<file path="src/rtl/gpio_sequencer.sv">
// gpio_sequencer: plays a pattern RAM onto a gpio_device output word while arbitrating the device port with the CPU.
// Define GPIO_SEQ_LOOP_EN to implement CTRL.LOOP (continuous replay); otherwise every run is one-shot.
module gpio_sequencer #(
  parameter logic [15:0] DEVICE_ID = 16'h0,
  parameter logic [7:0] DEVICE_TYPE = 8'h9,
  parameter int DEPTH = 16
) (
  input  logic cpu_clock,
  input  logic reset_n,
  input  logic is_control,
  input  logic write_enable,
  input  logic [7:0] short_address,
  input  logic [15:0] cpu_data_in,
  output logic [15:0] cpu_data_out,
  input  logic cpu_gpio_sel,
  input  logic cpu_gpio_write,
  input  logic [7:0] cpu_gpio_address,
  output logic dev_is_control,
  output logic dev_write_enable,
  output logic [7:0] dev_short_address,
  output logic [15:0] dev_data,
  output logic busy
);
  localparam int AW = $clog2(DEPTH);
`ifdef GPIO_SEQ_LOOP_EN
  localparam bit LOOP_EN = 1'b1;
`else
  localparam bit LOOP_EN = 1'b0;
`endif
  typedef enum logic [1:0] {IDLE, ISSUE, WAIT} state_t;
  state_t state;
  logic run, loop_q, done;
  logic [15:0] period, length, cnt, per_eff, rd;
  logic [16:0] len_eff;
  logic [AW-1:0] index, ptr;
  logic [1:0] target;
  logic [15:0] pattern [DEPTH];
  logic wr, ctrl_wr, start, stop, step, last, issue, unused;
  assign unused = ^short_address[7:4];
  assign wr = is_control & write_enable;
  assign ctrl_wr = wr & (short_address[3:0] == 4'd2);
  assign start = ctrl_wr & cpu_data_in[0] & ~run;
  assign stop = ctrl_wr & ~cpu_data_in[0] & run;
  assign per_eff = (period == 16'd0) ? 16'd1 : period;
  assign len_eff = (length == 16'd0) ? 17'd1 :
                   ({1'b0, length} > 17'(DEPTH)) ? 17'(DEPTH) : {1'b0, length};
  assign issue = (state == ISSUE);
  // PERIOD of 1 decides straight out of ISSUE, so writes land back-to-back
  assign step = (issue & ~cpu_gpio_sel & (per_eff == 16'd1)) |
                ((state == WAIT) & (({1'b0, cnt} + 17'd1) >= {1'b0, per_eff}));
  assign last = ({{(17-AW){1'b0}}, index} + 17'd1) >= len_eff;
  assign busy = (state != IDLE);
  always_ff @(posedge cpu_clock or negedge reset_n) begin
    if (!reset_n) begin
      state <= IDLE;
      run <= 1'b0;
      loop_q <= 1'b0;
      done <= 1'b0;
      period <= 16'h0;
      length <= 16'h0;
      cnt <= 16'h0;
      index <= '0;
      ptr <= '0;
      target <= 2'b0;
    end else begin
      if (wr)
        case (short_address[3:0])
          4'd2: begin
            loop_q <= LOOP_EN & cpu_data_in[1];
            if (cpu_data_in[3]) done <= 1'b0;
          end
          4'd3: period <= cpu_data_in;
          4'd4: length <= cpu_data_in;
          4'd6: target <= cpu_data_in[1:0];
          4'd7: ptr <= cpu_data_in[AW-1:0];
          4'd8: ptr <= ptr + 1'b1;
          default: ;
        endcase
      if (start) begin
        run <= 1'b1;
        index <= '0;
        state <= ISSUE;
      end else if (stop) begin
        run <= 1'b0;
        state <= IDLE;
      end else if (step) begin
        if (!last) begin
          index <= index + 1'b1;
          state <= ISSUE;
        end else if (loop_q) begin
          index <= '0;
          state <= ISSUE;
        end else begin
          run <= 1'b0;
          done <= 1'b1;
          state <= IDLE;
        end
      end else if (issue && !cpu_gpio_sel) begin
        cnt <= 16'd1;
        state <= WAIT;
      end else if (state == WAIT)
        cnt <= cnt + 16'd1;
    end
  end
  always_ff @(posedge cpu_clock)
    if (wr && short_address[3:0] == 4'd8) pattern[ptr] <= cpu_data_in;
  always_comb begin
    rd = 16'h0;
    case (short_address[3:0])
      4'd0: rd = DEVICE_ID;
      4'd1: rd = {8'(AW), DEVICE_TYPE};
      4'd2: rd = {12'h0, done, busy, loop_q, run};
      4'd3: rd = period;
      4'd4: rd = length;
      4'd5: rd = 16'(index);
      4'd6: rd = {14'h0, target};
      4'd7: rd = 16'(ptr);
      default: rd = 16'h0;
    endcase
    cpu_data_out = is_control ? rd : 16'h0;
  end
  assign dev_is_control = cpu_gpio_sel | issue;
  assign dev_write_enable = cpu_gpio_sel ? cpu_gpio_write : issue;
  assign dev_short_address = cpu_gpio_sel ? cpu_gpio_address : issue ? 8'h08 + {6'h0, target} : 8'h0;
  assign dev_data = cpu_gpio_sel ? cpu_data_in : issue ? pattern[index] : 16'h0;
endmodule
</file>
<file path="config.mk">
export PLATFORM = ihp-sg13g2
export DESIGN_NAME = gpio_sequencer
export DESIGN_NICKNAME = d
export VERILOG_FILES = /design/src/rtl/gpio_sequencer.sv
export SDC_FILE = /design/constraint.sdc
export NUM_CORES = 1
export LEC_CHECK = 0
export ABC_AREA = 1
export BUFFER_PORTS_ARGS = -buffer_cell sg13g2_buf_4
export CORE_MARGIN = 20
export CORE_UTILIZATION = 47
export DETAILED_ROUTE_END_ITERATION = 12
export PLACE_DENSITY = 0.74
export SYNTH_ARGS = -nofsm -noshare
export SYNTH_HDL_FRONTEND = slang
export SYNTH_SLANG_ARGS = --single-unit
</file>
<file path="constraint.sdc">
create_clock -name cpu_clock -period 6.28 [get_ports cpu_clock]
set_input_delay 1.256 -clock cpu_clock [delete_from_list [all_inputs] [get_ports cpu_clock]]
set_output_delay 1.256 -clock cpu_clock [all_outputs]
set_load 0.01 [all_outputs]
</file>
==> results of run 1 <==
## where the power goes
group	internal, mW	switching (mW)	total [mW]
sequential	2.97	0.0905	3.06
combinational	0.318	0.611	0.929
clock	1.03	0.575	1.61
total	4.32	1.28	5.60
## cell usage after synthesis, drive strengths merged
| cell | number |
|---|---|
| buf | 139 |
| a21oi | 96 |
| xnor2 | 9 |
| a221oi | 6 |
| nand3b | 4 |
| dfrbpq | 318 |
| nor3 | 23 |
| nor2 | 74 |
| a22oi | 40 |
| nor4 | 3 |
| nor2b | 3 |
| xor2 | 5 |
| nand4 | 19 |
| nand3 | 133 |
| nand2b | 121 |
| a21o | 19 |
| inv | 82 |
| tiehi | 1 |
| nand2 | 463 |
| o21ai | 319 |
## kinds of logic (layout without fill, tap and decap cells)
kind of cell / Yosys count / count (layout)
AND/OR/NAND/NOR: 843 / 843
AO/OA/AOI/OAI: 480 / 480
flip-flops: 318 / 318
buffers and inverters: 221 / 410
XOR/XNOR: 14 / 14
other: 1 / 256
## registers in the layout (all words and copies together), names as in the netlist, 2 cells and up
| name | cells |
|---|---|
| ptr | 4 |
| target | 2 |
| cnt | 16 |
| pattern | 256 |
| period | 16 |
| length | 16 |
| index | 4 |
| state | 2 |
## routing by layer
metal	part of all wire (%)	vias to the layer above	GRT usage, %	wire (um)
Metal5	0.12	-	0	73
Metal2	52	6446	24.5	32200
Metal4	5.0	11	0.0945	3080
Metal3	43	477	15.2	26300
Metal1	-	7163	-	-
## path summary, 6_finish.rpt
kind                                       endpoint  cells after the start
setup / recovery                        dev_data[4]                      9
hold / removal             pattern[12][3]$_DFFE_PP_                      2
setup reg to reg                 cnt[8]$_DFFE_PN0P_                     21
hold reg to reg            pattern[12][3]$_DFFE_PP_                      2
max in group asynchronous    length[15]$_DFFE_PN0P_                      4
min in group asynchronous       cnt[13]$_DFFE_PN0P_                      1
## critical path: stages
cell and delay [ns]:
buf_4 0.06, nor3_1 0.16, inv_1 0.22, buf_1 0.23
buf_1 0.19, buf_1 0.16, nor3_1 0.15, a21o_1 0.11
buf_4 0.09
## area by class of cell
cell class	instances	area [um^2]
Sequential cell	318	15600
Clock inverter	1	7.26
Timing Repair Buffer	278	2570
Clock buffer	49	2030
Tie cell	256	1860
Inverter	82	452
Fill cell	3265	25700
Multi-Input combinational cell	1337	11500
==> flow_summary.json, run 1 <==
{
  "status": "complete, no violations",
  "p_leak_nw": 1780,
  "via_per_inst": 6.07,
  "clock-skew-final_ns": 0.00787,
  "finish.utilization_pct": 57.0,
  "hold_start": "pattern[12][3]$_DFFE_PP_",
  "post-place-ws_ns": 2.41,
  "synth.top_cells.by_area": "dfrbpq_1 (54%), nand2_1 (11%), o21ai_1 (10%)",
  "drv_fanout": 0,
  "drv_cap": 0,
  "fp-row-count": 64,
  "yosysSeqAreaShare_pct": 54.3,
  "netlist_area_um2": 28700,
  "cp-start-kind": "input pin",
  "synth_comb_area_leader": "simple AND/OR/NAND/NOR gates",
  "final_nets": 2360,
  "n_antenna_cell": 0,
  "die_h_um": 287,
  "ys_types": 27,
  "syn_area_per_cell_um2": 15.3,
  "synth-compound-area-share_pct": 15.8,
  "finalMaxSlewViolations": 0,
  "fin_cells": 2321,
  "postCtsHoldBufs": 0,
  "antenna_found_initial": 0,
  "rsz0062_at_grt": "no",
  "grt_max_degree": 9,
  "yosys.area_share.xor_xnor_pct": 0.709,
  "dp_hpwl_mm": 47.4,
  "start_util_pct": 48.0,
  "drive_above_1_share_pct": 6.42,
  "hold_slack_ns": 0.283,
  "port_buffers": 76,
  "fin_crit_sh_pct": 62.0,
  "post-cts-setup-buffer-count": 0,
  "powerDensity_nw_per_um2": 165,
  "clock.fmax_mhz": 257,
  "dpl_cell_area_um2": 32000,
  "first_pass_iters": 5,
  "path_clk_slew_ns": 0.02,
  "clockBufferDepth": 3,
  "num_vias": 14100,
  "yosys.area.top_type": "dfrbpq_1",
  "crit-reg2reg-launch": "cnt[0]$_DFFE_PN0P_",
  "end_kind": "primary output",
  "die_area_um2": 82400,
  "die_x_um": 287,
  "coreArea_um2": 59700,
  "tightest_slew_ns": 0.460,
  "cts.repair.resized": 0,
  "p_total_mw": 5.60,
  "gp_congestion": 0.466,
  "drt_iter0_drc": 865,
  "layout_commonest_cell": "nand2_1",
  "cp-startpoint": "cpu_gpio_sel",
  "clk_latency_ns": 0.31,
  "setup_tns_ns": 0,
  "worstPathRequired_ns": 5.02,
  "grt_pass1_wl_mm": 94.5,
  "hold_path.class": "flip-flop to flip-flop",
  "nWellTaps": 0,
  "reg2reg_setup_slack_ns": 3.46,
  "ys.warnings.count": 1,
  "synthCells": 1877,
  "grt_pass1_vias": 13700,
  "finalHoldViolCount": 0,
  "synth_seq_cells": 318,
  "grt_overflow": 0,
  "yosysTopAreaCellShare_pct": 54.3,
  "dp_cells": 2271,
  "syn_to_final_growth_pct": 18.7,
  "synthSimpleGateAreaFrac_pct": 23.7,
  "fin_crit_ns": 3.89,
  "cts-root-buf": "buf_8",
  "io-pin-count": 81,
  "max-vdd-ir-drop_uv": 3950,
  "h-tree-depth": 3,
  "routed_wirelength_mm": 61.7,
  "final_cell_mix": "nand2_1 (444), o21ai_1 (319), dfrbpq_1 (318)",
  "cts_made_buffers": 49,
  "slew_headroom_pct": 81.7,
  "synth.mux.area_fraction_pct": 0,
  "crit_arrival_ns": 2.64,
  "wl_per_cell_um": 26.6,
  "grt_usage_pct": 9.71,
  "crit_fanout": 7,
  "path_class": "input pin to primary output",
  "fin_area_um2": 34000,
  "ant_nets": 0,
  "setup_viol": 0,
  "clock-sinks": 318,
  "drcViolationCount": 0,
  "postLayoutSetupSlackWorst_ns": 2.39,
  "cts_tree": "done"
}
Power figures use the tool's default switching activity.
==> run 2, diff against run 1 <==
- ABC_AREA: 1 -> 0
- PLACE_DENSITY: 0.74 -> 0.76
- clock period: 6.28 -> 3.25 ns (I/O delays scaled with it)
==> flow_summary.json, run 2 <==
{
  "yosysMostFrequentCell": "dfrbpq_1",
  "clock-skew-final_ns": 0.00890,
  "port_buffers": 76,
  "grt_max_degree": 9,
  "netlist_area_um2": 29200,
  "die_h_um": 289,
  "top_register": "pattern",
  "synth.top_cells.by_area": "dfrbpq_1 (53%), mux2_1 (17%), mux4_1 (10%)",
  "coreArea_um2": 61200,
  "cts_tree": "done",
  "status": "complete, no violations",
  "first_pass_iters": 5,
  "gp_congestion": 0.475,
  "end_kind": "primary output",
  "setup_tns_ns": 0,
  "antenna_found_initial": 0,
  "drive_above_1_share_pct": 8.71,
  "num_vias": 10900,
  "drv_fanout": 0,
  "ant_nets": 0,
  "tightest_slew_ns": 0.754,
  "postCtsHoldBufs": 0,
  "fin_cells": 1677,
  "drcViolationCount": 0,
  "synth_seq_cells": 318,
  "share_comb_of_total_power_pct": 11.2,
  "grt_usage_pct": 8.63,
  "ys.flop_type": "dfrbpq_1",
  "path_class": "input pin to primary output",
  "final_cell_mix": "dfrbpq_1 (318), mux2_1 (275), tiehi (256)",
  "yosysTopAreaCellShare_pct": 53.3,
  "ys_types": 35,
  "p_leak_nw": 1930,
  "fp-row-count": 65,
  "start_util_pct": 47.7,
  "finalHoldViolCount": 0,
  "io-pin-count": 81,
  "syn_area_per_cell_um2": 22.8,
  "die_x_um": 289,
  "yosysSeqAreaShare_pct": 53.3,
  "clockBufferDepth": 3,
  "fin_crit_ns": 2.81,
  "cts-root-buf": "buf_8",
  "post-cts-setup-buffer-count": 0,
  "nWellTaps": 0,
  "drt_iter0_drc": 683,
  "yosys.area.top_type": "dfrbpq_1",
  "clock.fmax_mhz": 356,
  "final_nets": 1716,
  "yosys-top-cells-count": "dfrbpq_1 (318), mux2_1 (275), buf_1 (100)",
  "finalMaxSlewViolations": 0,
  "largest_reg_flops": 256,
  "cp-start-kind": "input pin",
  "ys.warnings.count": 1,
  "sw_frac_of_total_pct": 17.7,
  "slew_headroom_pct": 69.9,
  "cts_made_buffers": 49,
  "drv_cap": 0,
  "setup_viol": 0,
  "p_clk_share_pct": 30.6,
  "rsz0062_at_grt": "no",
  "n_antenna_cell": 0,
  "h-tree-depth": 3,
  "hold_path.class": "flip-flop to flip-flop",
  "dp_hpwl_mm": 42.4,
  "routed_wirelength_mm": 56.4,
  "clock-sinks": 318,
  "grt_overflow": 0,
  "crit_arrival_ns": 2.16,
  "via_per_inst": 6.50,
  "finish.utilization_pct": 55.8,
  "fill_cells": 3038,
  "share_seq_of_total_power_pct": 58.2,
  "wl_per_cell_um": 33.7,
  "cts.repair.resized": 0,
  "dp_cells": 1627,
  "crit_fanout": 8,
  "worstPathRequired_ns": 2.60,
  "syn_to_final_growth_pct": 16.9,
  "die_area_um2": 83700,
  "powerDensity_nw_per_um2": 296,
  "path_clk_slew_ns": 0.03,
  "switchingPower_mw": 1.79,
  "grt_pass1_vias": 11300,
  "max-vdd-ir-drop_uv": 6500,
  "fin_crit_sh_pct": 86.5,
  "layout_commonest_cell": "dfrbpq_1",
  "clk_latency_ns": 0.31,
  "cell_internal_pwr_mw": 8.33,
  "synthCells": 1282,
  "grt_pass1_wl_mm": 85.0
}
==> run 2: cell count changes in the layout (fill, tap and decap cells not counted), moves of 36 or more <==
cell,delta
nand2b_1,-105
a21oi_1,-61
nand3_1,-111
nor2_1,-49
buf_1,-58
mux2_1,+275
mux4_1,+80
nand2_1,-383
o21ai_1,-263
inv_1,-36
==> run 2: cells by family (layout without fill, tap and decap cells) <==
kind of cell | count (synthesis) | after routing | share of synthesized area, %
flip-flops | 318 | 318 | 53.3
AND/OR/NAND/NOR | 247 | 247 | 7.83
XOR/XNOR | 11 | 11 | 0.547
buffers and inverters | 188 | 328 | 5.06
multiplexers | 355 | 355 | 27.5
other | 1 | 256 | 0.0248
AO/OA/AOI/OAI | 162 | 162 | 5.67
==> run 2: power groups by stage <==
stage / combinational (mW) / clock [mW] / sequential [mW]
floorplan: 0.994 / 0 / 5.83
global placement: 1.10 / 0 / 5.91
detailed placement: 1.12 / 0 / 5.93
CTS: 1.13 / 3.11 / 5.88
global route: 1.22 / 3.24 / 5.91
finish: 1.14 / 3.10 / 5.88
==> run 2: stage by stage <==
| step | setup slack [ns] | hold slack (ns) | power [mW] | instance area [um^2] |
|---|---|---|---|---|
| after floorplan | 1.08 | 0.262 | 6.82 | 31100 |
| after global placement | 0.564 | 0.272 | 7.01 | 32100 |
| after detailed placement | 0.518 | 0.277 | 7.05 | 32100 |
| after CTS | 0.515 | 0.284 | 10.1 | 34100 |
| after global routing | 0.376 | 0.293 | 10.4 | 34100 |
| final | 0.440 | 0.287 | 10.1 | 34100 |
==> run 2: path summary, 6_finish.rpt <==
check | start | endpoint | slack [ns] | cells past startpoint
max in group asynchronous | reset_n | cnt[2]$_DFFE_PN0P_ | 1.93 | 4
setup reg to reg | cnt[0]$_DFFE_PN0P_ | cnt[12]$_DFFE_PN0P_ | 0.77 | 11
min in group asynchronous | reset_n | period[14]$_DFFE_PN0P_ | 0.55 | 1
hold / removal | pattern[3][1]$_DFFE_PP_ | pattern[3][1]$_DFFE_PP_ | 0.29 | 2
hold reg to reg | pattern[3][1]$_DFFE_PP_ | pattern[3][1]$_DFFE_PP_ | 0.29 | 2
setup / recovery | short_address[1] | cpu_data_out[12] | 0.44 | 8
==> run 2: cell type report <==
| type | count | area [um^2] | area share (%) |
|---|---|---|---|
| clock buffers | 49 | 2030 | 5.94 |
| clock inverters | 1 | 7.26 | 0.0213 |
| inverters | 45 | 245 | 0.717 |
| multi-input cells | 775 | 12100 | 35.6 |
| flip-flops and latches | 318 | 15600 | 45.6 |
| tie cells | 256 | 1860 | 5.44 |
| repair buffers | 233 | 2280 | 6.69 |
==> run 2: per-layer routing <==
metal   GRT usage, %  routed length (um)  vias to the layer above
Metal5             0                   9                        -
Metal4         0.102                2020                        2
Metal3          13.3               24100                      294
Metal2          22.1               30300                     5097
Metal1             -                   -                     5513
==> run 2: worst max-delay path, cell delays in order <==
cell     delay (ns)
buf_4          0.07
buf_1          0.14
nand2_1        0.13
nor3_1         0.55
buf_1          0.29
a22oi_1        0.11
nor2b_1        0.10
buf_4          0.12
==> run 3, diff against run 2 <==
- ABC_AREA: 0 -> 1
- BUFFER_PORTS_ARGS: -buffer_cell sg13g2_buf_4 -> not set
- DONT_BUFFER_PORTS: not set -> 1
- PLACE_DENSITY: 0.76 -> 0.75
==> flow_summary.json, run 3 (same netlist as run 1, synthesis figures left out) <==
{
  "status": "complete, no violations",
  "port_buffers": 0,
  "n_antenna_cell": 0,
  "antenna_found_initial": 1,
  "grt_usage_pct": 9.66,
  "drt_iter0_drc": 840,
  "start_util_pct": 48.0,
  "final_cell_mix": "nand2_1 (444), o21ai_1 (319), dfrbpq_1 (318)",
  "cell_internal_pwr_mw": 8.32,
  "nWellTaps": 0,
  "clock.fmax_mhz": 344,
  "finalMaxSlewViolations": 0,
  "reg2reg_depth": 20,
  "worstPathRequired_ns": 3.44,
  "cp_cell_sequence": "nand3_1, nor2_2, nand3_1, nor2b_2, nand2_2, nor2b_2, nand3_1, nand3b_1, nand2b_1, xor2_1, nor2_1, nor2_1, nand2_1, nand2_1, nand2_2, nand2_2, nand4_1, buf_1, nand2_2, nand2_1",
  "num_vias": 14000,
  "crit_top_cell": "nand2_2",
  "cts_tree": "done",
  "max-vdd-ir-drop_uv": 10800,
  "grt_overflow": 0,
  "drv_cap": 0,
  "routed_wirelength_mm": 61.8,
  "h-tree-depth": 3,
  "clk_latency_ns": 0.32,
  "fin_cells": 2243,
  "grt_max_degree": 63,
  "coreArea_um2": 59700,
  "gp_congestion": 0.472,
  "via_per_inst": 6.24,
  "dp_hpwl_mm": 46.3,
  "path_clk_slew_ns": 0.03,
  "finish.utilization_pct": 55.2,
  "reg2reg_setup_slack_ns": 0.34,
  "die_h_um": 287,
  "ant_nets": 0,
  "layout_commonest_cell": "nand2_1",
  "final_nets": 2282,
  "fin_crit_ns": 2.91,
  "tightest_slew_ns": 0.501,
  "fp-row-count": 64,
  "io-pin-count": 81,
  "sw_frac_of_total_pct": 22.8,
  "clockBufferDepth": 3,
  "post-cts-setup-buffer-count": 0,
  "cp-start-kind": "flip-flop",
  "hold_path.class": "flip-flop to flip-flop",
  "drv_fanout": 0,
  "p_clk_share_pct": 28.8,
  "share_comb_of_total_power_pct": 16.2,
  "path_class": "flip-flop to flip-flop",
  "die_area_um2": 82400,
  "fin_crit_sh_pct": 89.4,
  "crit_fanout": 7,
  "setup_tns_ns": 0,
  "switchingPower_mw": 2.45,
  "top_register": "pattern",
  "syn_to_final_growth_pct": 14.9,
  "share_seq_of_total_power_pct": 55.0,
  "cts-root-buf": "buf_8",
  "setup_viol": 0,
  "finalHoldViolCount": 0,
  "drive_above_1_share_pct": 3.70,
  "largest_reg_flops": 256,
  "cts_made_buffers": 49,
  "powerDensity_nw_per_um2": 327,
  "drcViolationCount": 0,
  "clock-skew-final_ns": 0.0130,
  "grt_pass1_vias": 13600,
  "end_kind": "flip-flop",
  "crit_arrival_ns": 3.09,
  "slew_headroom_pct": 80.0,
  "grt_pass1_wl_mm": 93.8,
  "p_leak_nw": 1830,
  "whs_path_depth": 2,
  "slowest_stage": "nand4_1",
  "wl_per_cell_um": 27.6,
  "cpPeakStageDelay_ns": 0.34,
  "hold_slack_ns": 0.284,
  "clock-sinks": 318,
  "dp_cells": 2193,
  "first_pass_iters": 5,
  "cts.repair.resized": 0,
  "die_x_um": 287,
  "postCtsHoldBufs": 0,
  "rsz0062_at_grt": "no"
}
run 3: layout make-up:
class | instances | area [um^2]
clock buffer | 49 | 2030
clock inverter | 1 | 7.26
fill | 3297 | 26700
inverter | 82 | 452
multi-input combinational | 1337 | 11500
sequential | 318 | 15600
tie | 256 | 1860
timing repair buffer | 200 | 1480
run 3: path summary, 6_finish.rpt:
check | startpoint | endpoint
max | cnt[0]$_DFFE_PN0P_ | cnt[9]$_DFFE_PN0P_
min | pattern[0][5]$_DFFE_PP_ | pattern[0][5]$_DFFE_PP_
max reg2reg | cnt[0]$_DFFE_PN0P_ | cnt[9]$_DFFE_PN0P_
min reg2reg | pattern[0][5]$_DFFE_PP_ | pattern[0][5]$_DFFE_PP_
max in group asynchronous | reset_n | index[1]$_DFFE_PN0P_
min in group asynchronous | reset_n | cnt[6]$_DFFE_PN0P_
run 3: per-stage QoR:
| step | area, um^2 | setup WS [ns] | total power [mW] |
|---|---|---|---|
| final | 32900 | 0.344 | 10.8 |
| after global routing | 32900 | 0.0643 | 11.1 |
| after CTS | 32900 | 0.392 | 10.8 |
| after detailed placement | 30900 | 0.415 | 7.67 |
| after global placement | 30900 | 0.497 | 7.63 |
| after floorplan | 30500 | 1.05 | 7.14 |
run 3: worst max-delay path, delay by kind of cell (launching register included):
| family | cells | cell delay, ns |
|---|---|---|
| and+or+nand+nor | 18 | 2.14 |
| buffers and inverters | 1 | 0.27 |
| DFF | 1 | 0.25 |
| xor gates and xnor gates | 1 | 0.14 |
run 3: layer usage:
metal / up-vias / routed length, um / track usage, %
Metal2: 6483 / 32300 / 24.6
Metal4: 10 / 3270 / 0.0630
Metal5: - / 60 / 0
Metal3: 492 / 26100 / 14.9
Metal1: 7003 / - / -
run 3: power by group through the flow:
stage	registers [mW]	logic (mW)	clock network, mW
finish	5.92	1.75	3.11
floorplan	5.88	1.26	0
detailed placement	5.96	1.71	0
global placement	5.95	1.68	0
global route	5.94	1.96	3.25
CTS	5.92	1.73	3.11
